===== config.mk =====
export PLATFORM = ihp-sg13g2
export DESIGN_NAME = transform_arbiter
export DESIGN_NICKNAME = d
export VERILOG_FILES = /design/src/rtl/transform_arbiter.sv
export SDC_FILE = /design/constraint.sdc
export NUM_CORES = 1
export LEC_CHECK = 0
export BUFFER_PORTS_ARGS = -buffer_cell sg13g2_buf_2
export CAP_MARGIN = 10
export CELL_PAD_IN_SITES_DETAIL_PLACEMENT = 1
export CELL_PAD_IN_SITES_GLOBAL_PLACEMENT = 1
export CORE_MARGIN = 20
export CORE_UTILIZATION = 29
export CTS_BUF_LIST = sg13g2_buf_16
export CTS_CLUSTER_SIZE = 7
export DETAILED_ROUTE_END_ITERATION = 10
export PLACE_DENSITY_LB_ADDON = 0.1
export SYNTH_ARGS = -nofsm -noshare
export SYNTH_HDL_FRONTEND = slang
export SYNTH_SLANG_ARGS = --single-unit

===== constraint.sdc =====
create_clock -name clk -period 2 [get_ports clk]
set_clock_uncertainty 0.1 [all_clocks]
set_input_delay 0.1 -clock clk [delete_from_list [all_inputs] [get_ports clk]]
set_output_delay 0.1 -clock clk [all_outputs]
set_load 0.05 [all_outputs]

===== src/rtl/transform_arbiter.sv =====
// Round-robin burst arbiter sharing one Transform unit among N_REQ triangle producers, with
// ID-tagged return routing. Optional burst-lock timeout is enabled by defining TF_ARB_TIMEOUT_EN.
module transform_arbiter #(
  parameter int N_REQ      = 4,
  parameter int META_WIDTH = 1,
  parameter int DATA_W     = 32,
  parameter int RSP_W      = 32,
`ifdef TF_ARB_TIMEOUT_EN
  parameter int TIMEOUT    = 64,
`endif
  localparam int ID_W      = (N_REQ > 1) ? $clog2(N_REQ) : 1,
  localparam int MD_W      = ID_W + META_WIDTH
) (
  input  logic                                   clk,
  input  logic                                   rstn,
  input  logic [N_REQ-1:0][DATA_W-1:0]           req_s_data,
  input  logic [N_REQ-1:0][META_WIDTH-1:0]       req_s_metadata,
  input  logic [N_REQ-1:0]                       req_s_last,
  input  logic [N_REQ-1:0]                       req_s_valid,
  output logic [N_REQ-1:0]                       req_s_ready,
  output logic [DATA_W-1:0]                      tf_m_data,
  output logic [MD_W-1:0]                        tf_m_metadata,
  output logic                                   tf_m_valid,
  input  logic                                   tf_m_ready,
  input  logic [RSP_W-1:0]                       tf_s_data,
  input  logic [MD_W-1:0]                        tf_s_metadata,
  input  logic                                   tf_s_valid,
  output logic                                   tf_s_ready,
  output logic [N_REQ-1:0][RSP_W-1:0]            rsp_m_data,
  output logic [N_REQ-1:0][META_WIDTH-1:0]       rsp_m_metadata,
  output logic [N_REQ-1:0]                       rsp_m_valid,
  input  logic [N_REQ-1:0]                       rsp_m_ready,
  output logic                                   busy
);

  typedef enum logic {S_ARB = 1'b0, S_LOCK = 1'b1} state_e;

  state_e            state_q, state_d;
  logic [ID_W-1:0]   rr_ptr_q, rr_ptr_d;
  logic [ID_W-1:0]   grant_id_q, grant_id_d;
  logic [ID_W-1:0]   pick, scan_idx, next_grant, rsp_id;
  logic              found, out_free, accept;
  logic              tf_m_valid_q, tf_m_valid_d;
  logic [DATA_W-1:0] tf_m_data_q, tf_m_data_d;
  logic [MD_W-1:0]   tf_m_meta_q, tf_m_meta_d;
`ifdef TF_ARB_TIMEOUT_EN
  localparam int CNT_W = $clog2(TIMEOUT + 1);
  logic [CNT_W-1:0]  idle_cnt_q, idle_cnt_d;
`endif

  // Round-robin scan: first valid requester at or after rr_ptr, wrapping.
  always_comb begin
    found    = 1'b0;
    pick     = '0;
    scan_idx = '0;
    for (int i = 0; i < N_REQ; i++) begin
      scan_idx = ID_W'((int'(rr_ptr_q) + i) % N_REQ);
      if (!found && req_s_valid[scan_idx]) begin
        found = 1'b1;
        pick  = scan_idx;
      end
    end
  end

  assign out_free   = !tf_m_valid_q || tf_m_ready;
  assign accept     = (state_q == S_LOCK) && req_s_valid[grant_id_q] && out_free;
  assign next_grant = (grant_id_q == ID_W'(N_REQ - 1)) ? '0 : grant_id_q + ID_W'(1);

  always_comb begin
    req_s_ready = '0;
    if (state_q == S_LOCK) req_s_ready[grant_id_q] = out_free;
  end

  always_comb begin
    state_d    = state_q;
    rr_ptr_d   = rr_ptr_q;
    grant_id_d = grant_id_q;
`ifdef TF_ARB_TIMEOUT_EN
    idle_cnt_d = idle_cnt_q;
`endif
    case (state_q)
      S_ARB: begin
`ifdef TF_ARB_TIMEOUT_EN
        idle_cnt_d = '0;
`endif
        if (found) begin
          grant_id_d = pick;
          state_d    = S_LOCK;
        end
      end
      default: begin
        if (accept && req_s_last[grant_id_q]) begin
          rr_ptr_d = next_grant;
          state_d  = S_ARB;
        end
`ifdef TF_ARB_TIMEOUT_EN
        if (accept) begin
          idle_cnt_d = '0;
        end else if (!req_s_valid[grant_id_q]) begin
          // A stalled owner gives up the lock; its remaining beats start a new burst.
          if (idle_cnt_q == CNT_W'(TIMEOUT - 1)) begin
            idle_cnt_d = '0;
            rr_ptr_d   = next_grant;
            state_d    = S_ARB;
          end else begin
            idle_cnt_d = idle_cnt_q + CNT_W'(1);
          end
        end
`endif
      end
    endcase
  end

  // Output register: reload on accept, otherwise drain on ready.
  always_comb begin
    tf_m_valid_d = tf_m_valid_q;
    tf_m_data_d  = tf_m_data_q;
    tf_m_meta_d  = tf_m_meta_q;
    if (accept) begin
      tf_m_valid_d = 1'b1;
      tf_m_data_d  = req_s_data[grant_id_q];
      tf_m_meta_d  = {grant_id_q, req_s_metadata[grant_id_q]};
    end else if (tf_m_ready) begin
      tf_m_valid_d = 1'b0;
    end
  end

  always_ff @(posedge clk or negedge rstn) begin
    if (!rstn) begin
      state_q      <= S_ARB;
      rr_ptr_q     <= '0;
      grant_id_q   <= '0;
      tf_m_valid_q <= 1'b0;
      tf_m_data_q  <= '0;
      tf_m_meta_q  <= '0;
`ifdef TF_ARB_TIMEOUT_EN
      idle_cnt_q   <= '0;
`endif
    end else begin
      state_q      <= state_d;
      rr_ptr_q     <= rr_ptr_d;
      grant_id_q   <= grant_id_d;
      tf_m_valid_q <= tf_m_valid_d;
      tf_m_data_q  <= tf_m_data_d;
      tf_m_meta_q  <= tf_m_meta_d;
`ifdef TF_ARB_TIMEOUT_EN
      idle_cnt_q   <= idle_cnt_d;
`endif
    end
  end

  assign tf_m_valid    = tf_m_valid_q;
  assign tf_m_data     = tf_m_data_q;
  assign tf_m_metadata = tf_m_meta_q;
  assign busy          = (state_q != S_ARB) || tf_m_valid_q;

  // Return path: route by the ID tag; unknown IDs are swallowed.
  assign rsp_id = tf_s_metadata[MD_W-1 -: ID_W];

  always_comb begin
    rsp_m_valid = '0;
    tf_s_ready  = 1'b1;
    for (int i = 0; i < N_REQ; i++) begin
      rsp_m_data[i]     = tf_s_data;
      rsp_m_metadata[i] = tf_s_metadata[META_WIDTH-1:0];
      if (rsp_id == ID_W'(i)) begin
        rsp_m_valid[i] = tf_s_valid;
        tf_s_ready     = rsp_m_ready[i];
      end
    end
  end

endmodule

======== Word level (Yosys, flattened, before mapping) ========
Index checks and enable logic that the tools add are counted.
W data, S select, Z words.
operators by class
  eq/ne operators ......................... 4
  magnitude comparators ................... 6
  reductions and logical operators ........ 17
  bitwise operators ....................... 2
  muxes and demuxes ....................... 41
  add/sub/neg operators ................... 4
operators by type and width
  cell                   number
  $bmux W32 S2           1
  $mux W32               1
  $mux W1                25
  $lt A2 B3 Y1 const B   5
  $bmux W1 S2            7
  $mux W2                5
  $logic_and A1 B1 Y1    7
  $eq A2 B2 Y1 const B   3
  $add A2 B1 Y2 const B  2
  $add A2 B2 Y2 const B  2
  $and A4 B4 Y4          1
  $logic_not A1 Y1       4
  $mux W4                1
  $reduce_and A2 Y1      2
  $demux W1 S2           1
  $eq A2 B1 Y1 const B   1
  $ge A2 B1 Y1 const B   1
  $logic_not A2 Y1       1
  $logic_or A1 B1 Y1     2
  $reduce_bool A2 Y1     1
  $not A1 Y1             1
storage, ports and cells
  word-level logic and storage cells ...... 80
  register bits after elaboration ......... 41
  output and inout bits ................... 178

======== Longest topological paths before layout ========
Gate-level depths: netlist of the first run.
  depth in word-level cells ............... 14
  gate-level depth with buffers ........... 7
  mapped depth without buffers ............ 4

======== Least setup slack after synthesis of the first run ========
Ideal clock, no wire load.
  path type ............................... flip-flop to output port
  from .................................... register grant_id_q[0]
  to ...................................... output req_s_ready[0]
  slack ................................... 703 ps
  data arrival time ....................... 1097 ps
  buffers on the path ..................... 3
  cell stages (with the launch flop) ...... 5
  required time ........................... 1800 ps
  cells stage by stage .................... dfrbpq_1 > buf_8 > buf_2 > buf_1 > nor3_1
between the ends
  longest elaborated chain between the ends .. 6
  elaborated cells on any way between the ends .. 7
  those cells by class .................... order compare: 2; mux: 3; bitwise: 1; reduce/logical: 1
ends and longest elaborated chain
  what                                                                line  source
  start, declared                                                     40    logic [ID_W-1:0] grant_id_q, grant_id_d;
  start signal, assigned                                              142   grant_id_q <= grant_id_d;
  $lt A2 B3 Y1 (implied by the code) or $ge A2 B1 Y1 (tied branches)  71    if (state_q == S_LOCK) req_s_ready[grant_id_q] = out_free;
  $logic_and A1 B1 Y1 (implied by the code)                           71
  $mux W1 (implied by the code)                                       71
  $demux W1 S2 *                                                      71
  $and A4 B4 Y4 (no line) *                                           n/a
  $mux W4 *                                                           71
  end, declared                                                       20    output logic [N_REQ-1:0] req_s_ready,
Mark *: on every way between the ends. The rest lies on a longest branch, timed or not.

======== Final worst setup path of the first run ========
  from .................................... register grant_id_q[0]
  to ...................................... register tf_m_data_q[9] (netlist: tf_m_data[9])
between the ends
  longest elaborated chain between the ends .. 4
  elaborated cells on any way between the ends .. 6
  those cells by class .................... mux: 4; reduce/logical: 2
ends and longest elaborated chain
  what                              line  source
  $bmux W1 S2                       66    assign accept = (state_q == S_LOCK) && req_s_valid[grant_id_q] && out_free;
  $mux W1 (implied by the code)     66
  $logic_and A1 B1 Y1 (2 in a row)  66
  end signal, assigned              144   tf_m_data_q <= tf_m_data_d;
  end, declared                     44    logic [DATA_W-1:0] tf_m_data_q, tf_m_data_d;
Parallel ways exist; a longest one is shown, timed or not. The select of a mux whose other input is x is not followed.
A chain may end at the register's enable or synchronous reset.

==> results of run 1 <==
sequential cells by signal (all words and copies together), names as in the netlist:
name           cells
state_q            1
rr_ptr_q           2
tf_m_metadata      3
grant_id_q         2
tf_m_valid         1
tf_m_data         32
cell usage in the layout, fill, tap and decap left out, drive strengths merged:
master  count
buf       230
dfrbpq     41
mux2       38
mux4       36
inv        12
nor2        6
nand2       4
and2        4
nor2b       4
a21oi       4
and3        3
nor3        2
or2         2
nand3       2
a21o        2
a221oi      2
nand2b      2
xor2        1
or3         1
o21ai       1
a22oi       1
logic make-up (layout without fill, tap and decap cells):
| group | after synthesis | after routing | synth area share |
|---|---|---|---|
| mux | 74 | 74 | 0.366 |
| buf+inv | 151 | 242 | 0.206 |
| simple gates | 30 | 30 | 0.0487 |
| compound gates | 10 | 10 | 0.0197 |
| flops | 41 | 41 | 0.357 |
| xor+xnor | 1 | 1 | 0.00258 |
path summary, 6_finish.rpt:
check                                   end  slack [ps]  cells after the start
min reg2reg                tf_m_metadata[1]         200                      2
max in group asynchronous     tf_m_data[10]        1220                      3
min                           tf_m_data[25]          70                      1
max reg2reg                    tf_m_data[9]         560                      5
min in group clk                 tf_m_valid         100                      3
max                            tf_m_data[9]         560                      5
final cells by class:
| class | instances | area, µm² |
|---|---|---|
| Clock buffer | 9 | 408 |
| Inverter | 5 | 27.2 |
| Clock inverter | 7 | 38.1 |
| Sequential cell | 41 | 2010 |
| Fill cell | 1305 | 12000 |
| Multi-Input combinational cell | 115 | 2460 |
| Timing Repair Buffer | 221 | 1960 |
routing by layer:
layer / track usage / routed length [µm]
Metal2: 0.140 / 7870
Metal3: 0.103 / 7350
Metal4: 0.00342 / 123
Metal5: 0 / 0
power groups by stage:
stage | sequential (W) | combinational (W) | clock (W)
6_report | 0.00188 | 0.00285 | 0.000941
3_5_place_dp | 0.00189 | 0.00288 | 0
5_1_grt | 0.00191 | 0.00302 | 0.000998
2_1_floorplan | 0.00243 | 0.00194 | 0
4_1_cts | 0.00189 | 0.00290 | 0.000963
3_3_place_gp | 0.00189 | 0.00289 | 0
stage by stage:
stage | instance area (µm²) | hold slack [ps] | setup WS (ps)
final | 6900 | 68.8 | 559
after floorplan | 5630 | 97.0 | 703
after detailed placement | 6460 | 100 | 529
after global placement | 6460 | 100 | 582
after global routing | 6900 | 61.1 | 450
after CTS | 6900 | 56.6 | 525
==> flow_summary.yaml, run 1 <==
clock_network:
  ctsHoldBuffers: 0
  cts_tree: "built"
  htree_levels: 3
  cts_sinks: 41
  path_clk_slew_ps: 20
  root_buffer: "buf_16"
  cts_buffers: 9
  cts_resized: 0
  cts_max_path_buffers: 2
  cts_setup_buffers: 0
  clk_latency_ps: 160
global_route:
  gr-total-overflow: 0
  grt_usage: 0.0606
  first_global_vias: 2631
  grt_first_pass_wirelength_mm: 20.8
  grt_max_degree: 9
  antenna_found_initial: 0
power:
  peakVddDrop_mv: 11.7
  p_per_area_nw_per_um2: 821
  net-switching-power_w: 0.00187
  p_clk_frac: 0.166
  combinationalPowerShare: 0.503
  switching_share: 0.330
  total_power_w: 0.00567
  p_leak_nw: 765
  p_int_w: 0.00380
  pwr-share-seq: 0.331
finish:
  final_util: 0.366
  nNetsFinal: 576
  area_delta_synth_final_pct: 22.7
  drive_above_1_share: 0.518
  layout.cells.non_filler: 398
  diodes: 0
routing:
  vias: 2211
  route.detailed.drc: 0
  dr.pass1.iters: 4
  drt_iter0_markers: 57
  wl_mm: 15.3
  ant_nets: 0
  drt-vias-per-instance: 5.56
  routedWlPerCell_um: 38.6
floorplanning:
  die_h_um: 179
  dieArea_um2: 32100
  start_util: 0.298
  taps: 0
  row_count: 36
  core-area_um2: 18900
  num_io_pins: 361
  die-width_um: 179
run:
  max-cap-violations: 0
synth:
  netlist_instances: 307
  synthFlopType: "dfrbpq_1"
  synth_seq_cells: 41
  synthTopCellsByCount: "buf_1 (137), dfrbpq_1 (41), mux2_1 (38)"
  synth_cell_types: 25
  synth.most_common_cell: "buf_1"
  synth.largest_area_cell: "dfrbpq_1"
  synth_warnings: 1
  netlist_area_um2: 5630
  seq_area_frac_synth: 0.357
  syn_nets: 490
  yosys.area.top_type_share: 0.357
  syn_area_per_cell_um2: 18.3
  synth.area.top_cells: "dfrbpq_1 (36%), mux4_1 (24%), buf_1 (18%)"
timing:
  rsz0062_at_grt: "no"
  fanout_violations: 0
  worst_slew_pin_slew_ps: 330
  setup_tns_ps: 0
  drv_slew: 0
  clock.fmax_mhz: 694
  min_period_ps: 1440
  max_slew_margin: 0.868
  setup_violations: 0
  hold_violations: 0
  finalCritPeriodShare: 0.720
critical_path:
  crit_fanout: 8
  path_cells: "buf_1, buf_1, buf_1, mux4_1, mux2_1"
  end_kind: "register"
  startpoint_type: "register"
  critPathKind: "reg2reg"
  cp_slowest_cell: "dfrbpq_1"
  rr_startpoint: "grant_id_q[0]"
  cp.required_ps: 1940
  cp_top_family: "buffers and inverters"
  cp_common_cell: "buf_1"
  cp_num_buf_inv: 3
  critPathArrivalTime_ps: 1380
  cpPeakStageDelay_ps: 260
  cp-startpoint: "grant_id_q[0]"
place:
  gp_congestion: 0.532
  placement.io_buffers: 195
  dpl.cell_count: 382
  place_hpwl_mm: 13.4
status:
  outcome: "finished clean"
worst_hold_path:
  worstHoldPathType: "in2async"
No activity file was read; power rests on OpenSTA's default activity.
==> run 2, diff against run 1 <==
--- a/config.mk
+++ b/config.mk
@@ -10,7 +10,7 @@
 export CELL_PAD_IN_SITES_DETAIL_PLACEMENT = 1
 export CELL_PAD_IN_SITES_GLOBAL_PLACEMENT = 1
 export CORE_MARGIN = 20
-export CORE_UTILIZATION = 29
+export CORE_UTILIZATION = 24
 export CTS_BUF_LIST = sg13g2_buf_16
 export CTS_CLUSTER_SIZE = 7
 export DETAILED_ROUTE_END_ITERATION = 10
==> constraint.sdc (replaced) <==
create_clock -name clk -period 1.3 [get_ports clk]
set_clock_uncertainty 0.1 [all_clocks]
set_input_delay 0.065 -clock clk [delete_from_list [all_inputs] [get_ports clk]]
set_output_delay 0.065 -clock clk [all_outputs]
set_load 0.05 [all_outputs]
==> flow_summary.yaml, run 2 (synthesis results as in run 1) <==
status:
  outcome: "finished clean"
global_route:
  antenna_found_initial: 0
  gr-total-overflow: 0
  grt_max_degree: 9
  grt_first_pass_wirelength_mm: 22.1
  first_global_vias: 2737
  grt_usage: 0.0557
finish:
  largest_reg_flops: 32
  final_area_um2: 7030
  drive_above_1_share: 0.548
  final_cell_mix: "buf_2 (203), dfrbpq_1 (41), mux2_1 (38), mux4_1 (36), buf_1 (15)"
  area_delta_synth_final_pct: 24.9
  mostFrequentLayoutCell: "buf_2"
  diodes: 0
  nFillCells: 1586
  nNetsFinal: 581
floorplanning:
  row_count: 39
  core-area_um2: 22500
  start_util: 0.250
  die_h_um: 193
  dieArea_um2: 37300
  taps: 0
  num_io_pins: 361
  die-width_um: 193
timing:
  worst_slew_pin_slew_ps: 235
  whs_ps: 30.1
  setup_tns_ps: 0
  finalCritPeriodShare: 0.920
  drv_slew: 0
  hold_violations: 0
  clock.fmax_mhz: 836
  min_period_ps: 1200
  setup_violations: 0
  max_slew_margin: 0.906
  rsz0062_at_grt: "no"
  fanout_violations: 0
clock_network:
  cts_buffers: 9
  htree_levels: 3
  path_clk_slew_ps: 20
  ctsHoldBuffers: 0
  root_buffer: "buf_16"
  clk_latency_ps: 160
  cts_max_path_buffers: 2
  cts_sinks: 41
  cts_tree: "built"
routing:
  ant_nets: 0
  drt-vias-per-instance: 5.59
  vias: 2252
  wl_mm: 16.3
  dr.pass1.iters: 4
  routedWlPerCell_um: 40.4
  route.detailed.drc: 0
  drt_iter0_markers: 61
critical_path:
  critPathKind: "reg2reg"
  end_kind: "register"
  crit_fanout: 6
  startpoint_type: "register"
  critPathArrivalTime_ps: 1140
  cp.required_ps: 1240
power:
  p_per_area_nw_per_um2: 1260
  total_power_w: 0.00887
  p_leak_nw: 989
  peakVddDrop_mv: 14.5
worst_hold_path:
  worstHoldPathType: "in2out"
place:
  placement.io_buffers: 195
  post_dp_cell_area_um2: 6560
  place_hpwl_mm: 14.1
  gp_congestion: 0.539
run:
  max-cap-violations: 0
run 2: cell count changes in the layout (fill, tap and decap cells not counted):
cell	change
buf_4	+6
buf_2	+7
buf_8	+2
buf_1	-10
run 2: path summary, 6_finish.rpt:
kind,from,to,slack [ps],depth (start not counted)
worst max register to register,grant_id_q[0],tf_m_data[13],100,5
max in group asynchronous,rstn,tf_m_data[12],650,3
worst min-delay path,tf_s_data[2],rsp_m_data[66],30,0
worst min register to register,tf_m_data[26],tf_m_data[26],210,1
worst max-delay path,grant_id_q[0],tf_m_data[13],100,5
min in group asynchronous,rstn,tf_m_metadata[0],60,1
run 2: metal layers:
metal / up-vias / routed length (µm) / global-route usage
Metal5: - / 0 / 0
Metal4: 0 / 205 / 0.00446
Metal3: 35 / 8280 / 0.102
Metal2: 1001 / 7790 / 0.118
Metal1: 1216 / - / -
run 2: area by class of cell:
cell class | instances | area [µm²] | area share
clock inverters | 7 | 38.1 | 0.00542
multi-input cells | 115 | 2460 | 0.350
repair buffers | 226 | 2080 | 0.297
inverters | 5 | 27.2 | 0.00387
flip-flops and latches | 41 | 2010 | 0.286
clock buffers | 9 | 408 | 0.0581
run 2: worst max-delay path, stage by stage, from the launching register on:
cell and delay [ps]:
dfrbpq_1 200, mux4_1 240, nand3_1 70, buf_2 140, buf_2 150, mux2_1 180
run 2: per-stage QoR:
step	util	std cells	worst slack [ps]
finish	0.312	403	104
global route	0.312	403	0.436
CTS	0.311	403	1.43
detailed placement	0.291	387	1.86
global placement	0.291	387	36.9
floorplan	-	307	38.2
run 2: repair_timing:
action	in CTS	in global routing
hold endpoints to repair	0	0
setup endpoints to repair	0	20
setup buffers	0	0
resized for setup	0	5
run 2: where the power goes:
group	internal [W]	switching, W
Combinational	0.00229	0.00223
Clock	0.00102	0.000450
Sequential	0.00263	0.000237
==> run 3, diff against run 2 <==
--- a/config.mk
+++ b/config.mk
@@ -9,11 +9,12 @@
 export CAP_MARGIN = 10
 export CELL_PAD_IN_SITES_DETAIL_PLACEMENT = 1
 export CELL_PAD_IN_SITES_GLOBAL_PLACEMENT = 1
-export CORE_MARGIN = 20
+export CORE_MARGIN = 25
 export CORE_UTILIZATION = 24
 export CTS_BUF_LIST = sg13g2_buf_16
 export CTS_CLUSTER_SIZE = 7
 export DETAILED_ROUTE_END_ITERATION = 10
+export GPL_TIMING_DRIVEN = 0
 export PLACE_DENSITY_LB_ADDON = 0.1
 export SYNTH_ARGS = -nofsm -noshare
 export SYNTH_HDL_FRONTEND = slang
==> flow_summary.yaml, run 3 (synthesis results as in run 1) <==
global_route:
  antenna_found_initial: 0
  first_global_vias: 3823
  grt_usage: 0.0809
  gr-total-overflow: 0
  grt_max_degree: 9
  grt_first_pass_wirelength_mm: 35.1
critical_path:
  cp.required_ps: 1240
  ff2ff_path_depth: 8
  critPathArrivalTime_ps: 1170
  crit_path_end: "tf_m_metadata[0]"
  cpPeakStageDelay_ps: 210
  cp-startpoint: "grant_id_q[0]"
  cp_common_cell: "buf_16"
  end_kind: "register"
  path_cells: "buf_8, mux4_1, nand3_1, buf_4, buf_16, buf_16, buf_16, mux2_1"
  critPathKind: "reg2reg"
  startpoint_type: "register"
  crit_fanout: 8
  timing.reg2reg.setup_slack_ps: 70
  rr_startpoint: "grant_id_q[0]"
  rr_endpoint: "tf_m_metadata[0]"
  cp_slowest_cell: "mux4_1"
clock_network:
  cts_tree: "built"
  ctsHoldBuffers: 0
  cts_sinks: 41
  clk_latency_ps: 160
  htree_levels: 3
  cts_buffers: 9
  path_clk_slew_ps: 20
  cts_max_path_buffers: 2
  root_buffer: "buf_16"
finish:
  largest_reg_flops: 32
  drive_above_1_share: 0.536
  final_util: 0.412
  multi_input_area_um2: 2470
  final_cell_mix: "buf_2 (326), buf_1 (150), dfrbpq_1 (40), mux2_1 (38), mux4_1 (36)"
  nNetsFinal: 854
  diodes: 0
  nFillCells: 1694
  area_delta_synth_final_pct: 69.1
  final-seq-area_um2: 2010
  layout.cells.non_filler: 676
  mostFrequentLayoutCell: "buf_2"
floorplanning:
  dieArea_um2: 41300
  taps: 0
  die_h_um: 203
  core-area_um2: 23100
  num_io_pins: 361
  start_util: 0.244
  die-width_um: 203
  row_count: 40
timing:
  clock.fmax_mhz: 811
  min_period_ps: 1230
  max_slew_margin: 0.896
  whs_ps: 51.0
  finalCritPeriodShare: 0.948
  setup_violations: 0
  fanout_violations: 0
  worst_slew_pin_slew_ps: 260
  drv_slew: 0
  hold_violations: 0
  rsz0062_at_grt: "yes"
power:
  peakVddDrop_mv: 5.32
  p_per_area_nw_per_um2: 1060
  p_clk_frac: 0.144
  net-switching-power_w: 0.00351
  p_int_w: 0.00656
  switching_share: 0.348
  total_power_w: 0.0101
  pwr-share-seq: 0.285
  combinationalPowerShare: 0.570
  p_leak_nw: 857
place:
  place_hpwl_mm: 23.4
  dpl.cell_count: 653
  placement.io_buffers: 327
  gp_congestion: 0.671
routing:
  route.detailed.drc: 0
  drt-vias-per-instance: 4.70
  dr.pass1.iters: 4
  wl_mm: 26.0
  ant_nets: 0
  vias: 3176
  drt_iter0_markers: 109
  routedWlPerCell_um: 38.4
run:
  max-cap-violations: 0
status:
  outcome: "finished clean"
worst_hold_path:
  worstHoldPathType: "in2reg"
## run 3: cell types whose count changed in the layout (fill, tap and decap cells not counted), sizes merged
cell  previous run  this run
buf            235       508
## run 3: worst min path at each step
stage                           from                to  slack (ps)  cells after the start
finish                    tf_m_ready        tf_m_valid          50                      3
global route              tf_m_ready        tf_m_valid          80                      3
CTS                       tf_m_ready        tf_m_valid          40                      3
detailed placement  tf_m_metadata[1]  tf_m_metadata[1]         200                      2
global placement    tf_m_metadata[1]  tf_m_metadata[1]         190                      2
floorplan                       rstn     grant_id_q[0]          60                      0
## run 3: timing repair
action,4_1_cts,5_1_grt
setup endpoints to repair,41,38
resized for setup,26,18
setup buffers,0,8
pin swaps,2,1
## run 3: routing by layer
metal	track usage	routed length, µm	vias up
Metal1	-	-	1758
Metal2	0.177	12700	1414
Metal3	0.149	13300	4
Metal4	0	3	0
Metal5	0	0	-
## run 3: area by class of cell
| class | count | area share |
|---|---|---|
| Clock inverter | 7 | 0.00401 |
| Clock buffer | 9 | 0.0429 |
| Multi-Input combinational cell | 115 | 0.260 |
| Sequential cell | 41 | 0.211 |
| Inverter | 5 | 0.00286 |
| Buffer | 145 | 0.122 |
| Timing Repair Buffer | 354 | 0.356 |
## run 3: power by group through the flow
stage | Sequential, W | Combinational (W) | Clock [W]
2_1_floorplan | 0.00374 | 0.00299 | 0
3_3_place_gp | 0.00285 | 0.00523 | 0
3_5_place_dp | 0.00286 | 0.00536 | 0
4_1_cts | 0.00288 | 0.00553 | 0.00148
5_1_grt | 0.00293 | 0.00608 | 0.00153
6_report | 0.00287 | 0.00574 | 0.00145
## run 3: through the flow
stage	setup TNS, ps	instance area, µm²	worst slack [ps]
final	0	9510	67.1
after global routing	-4.14	9510	-2.39
after CTS	0	9300	4.90
after detailed placement	-9620	8730	-403
after global placement	-37.0	8590	-15.3
after floorplan	0	5630	38.2
## run 3: critical path: cells and delay by family, from the launching register on
kind | cells | cell delay [ps]
DFF | 1 | 180
buffers and inverters | 5 | 420
muxes | 2 | 370
and+or+nand+nor | 1 | 50
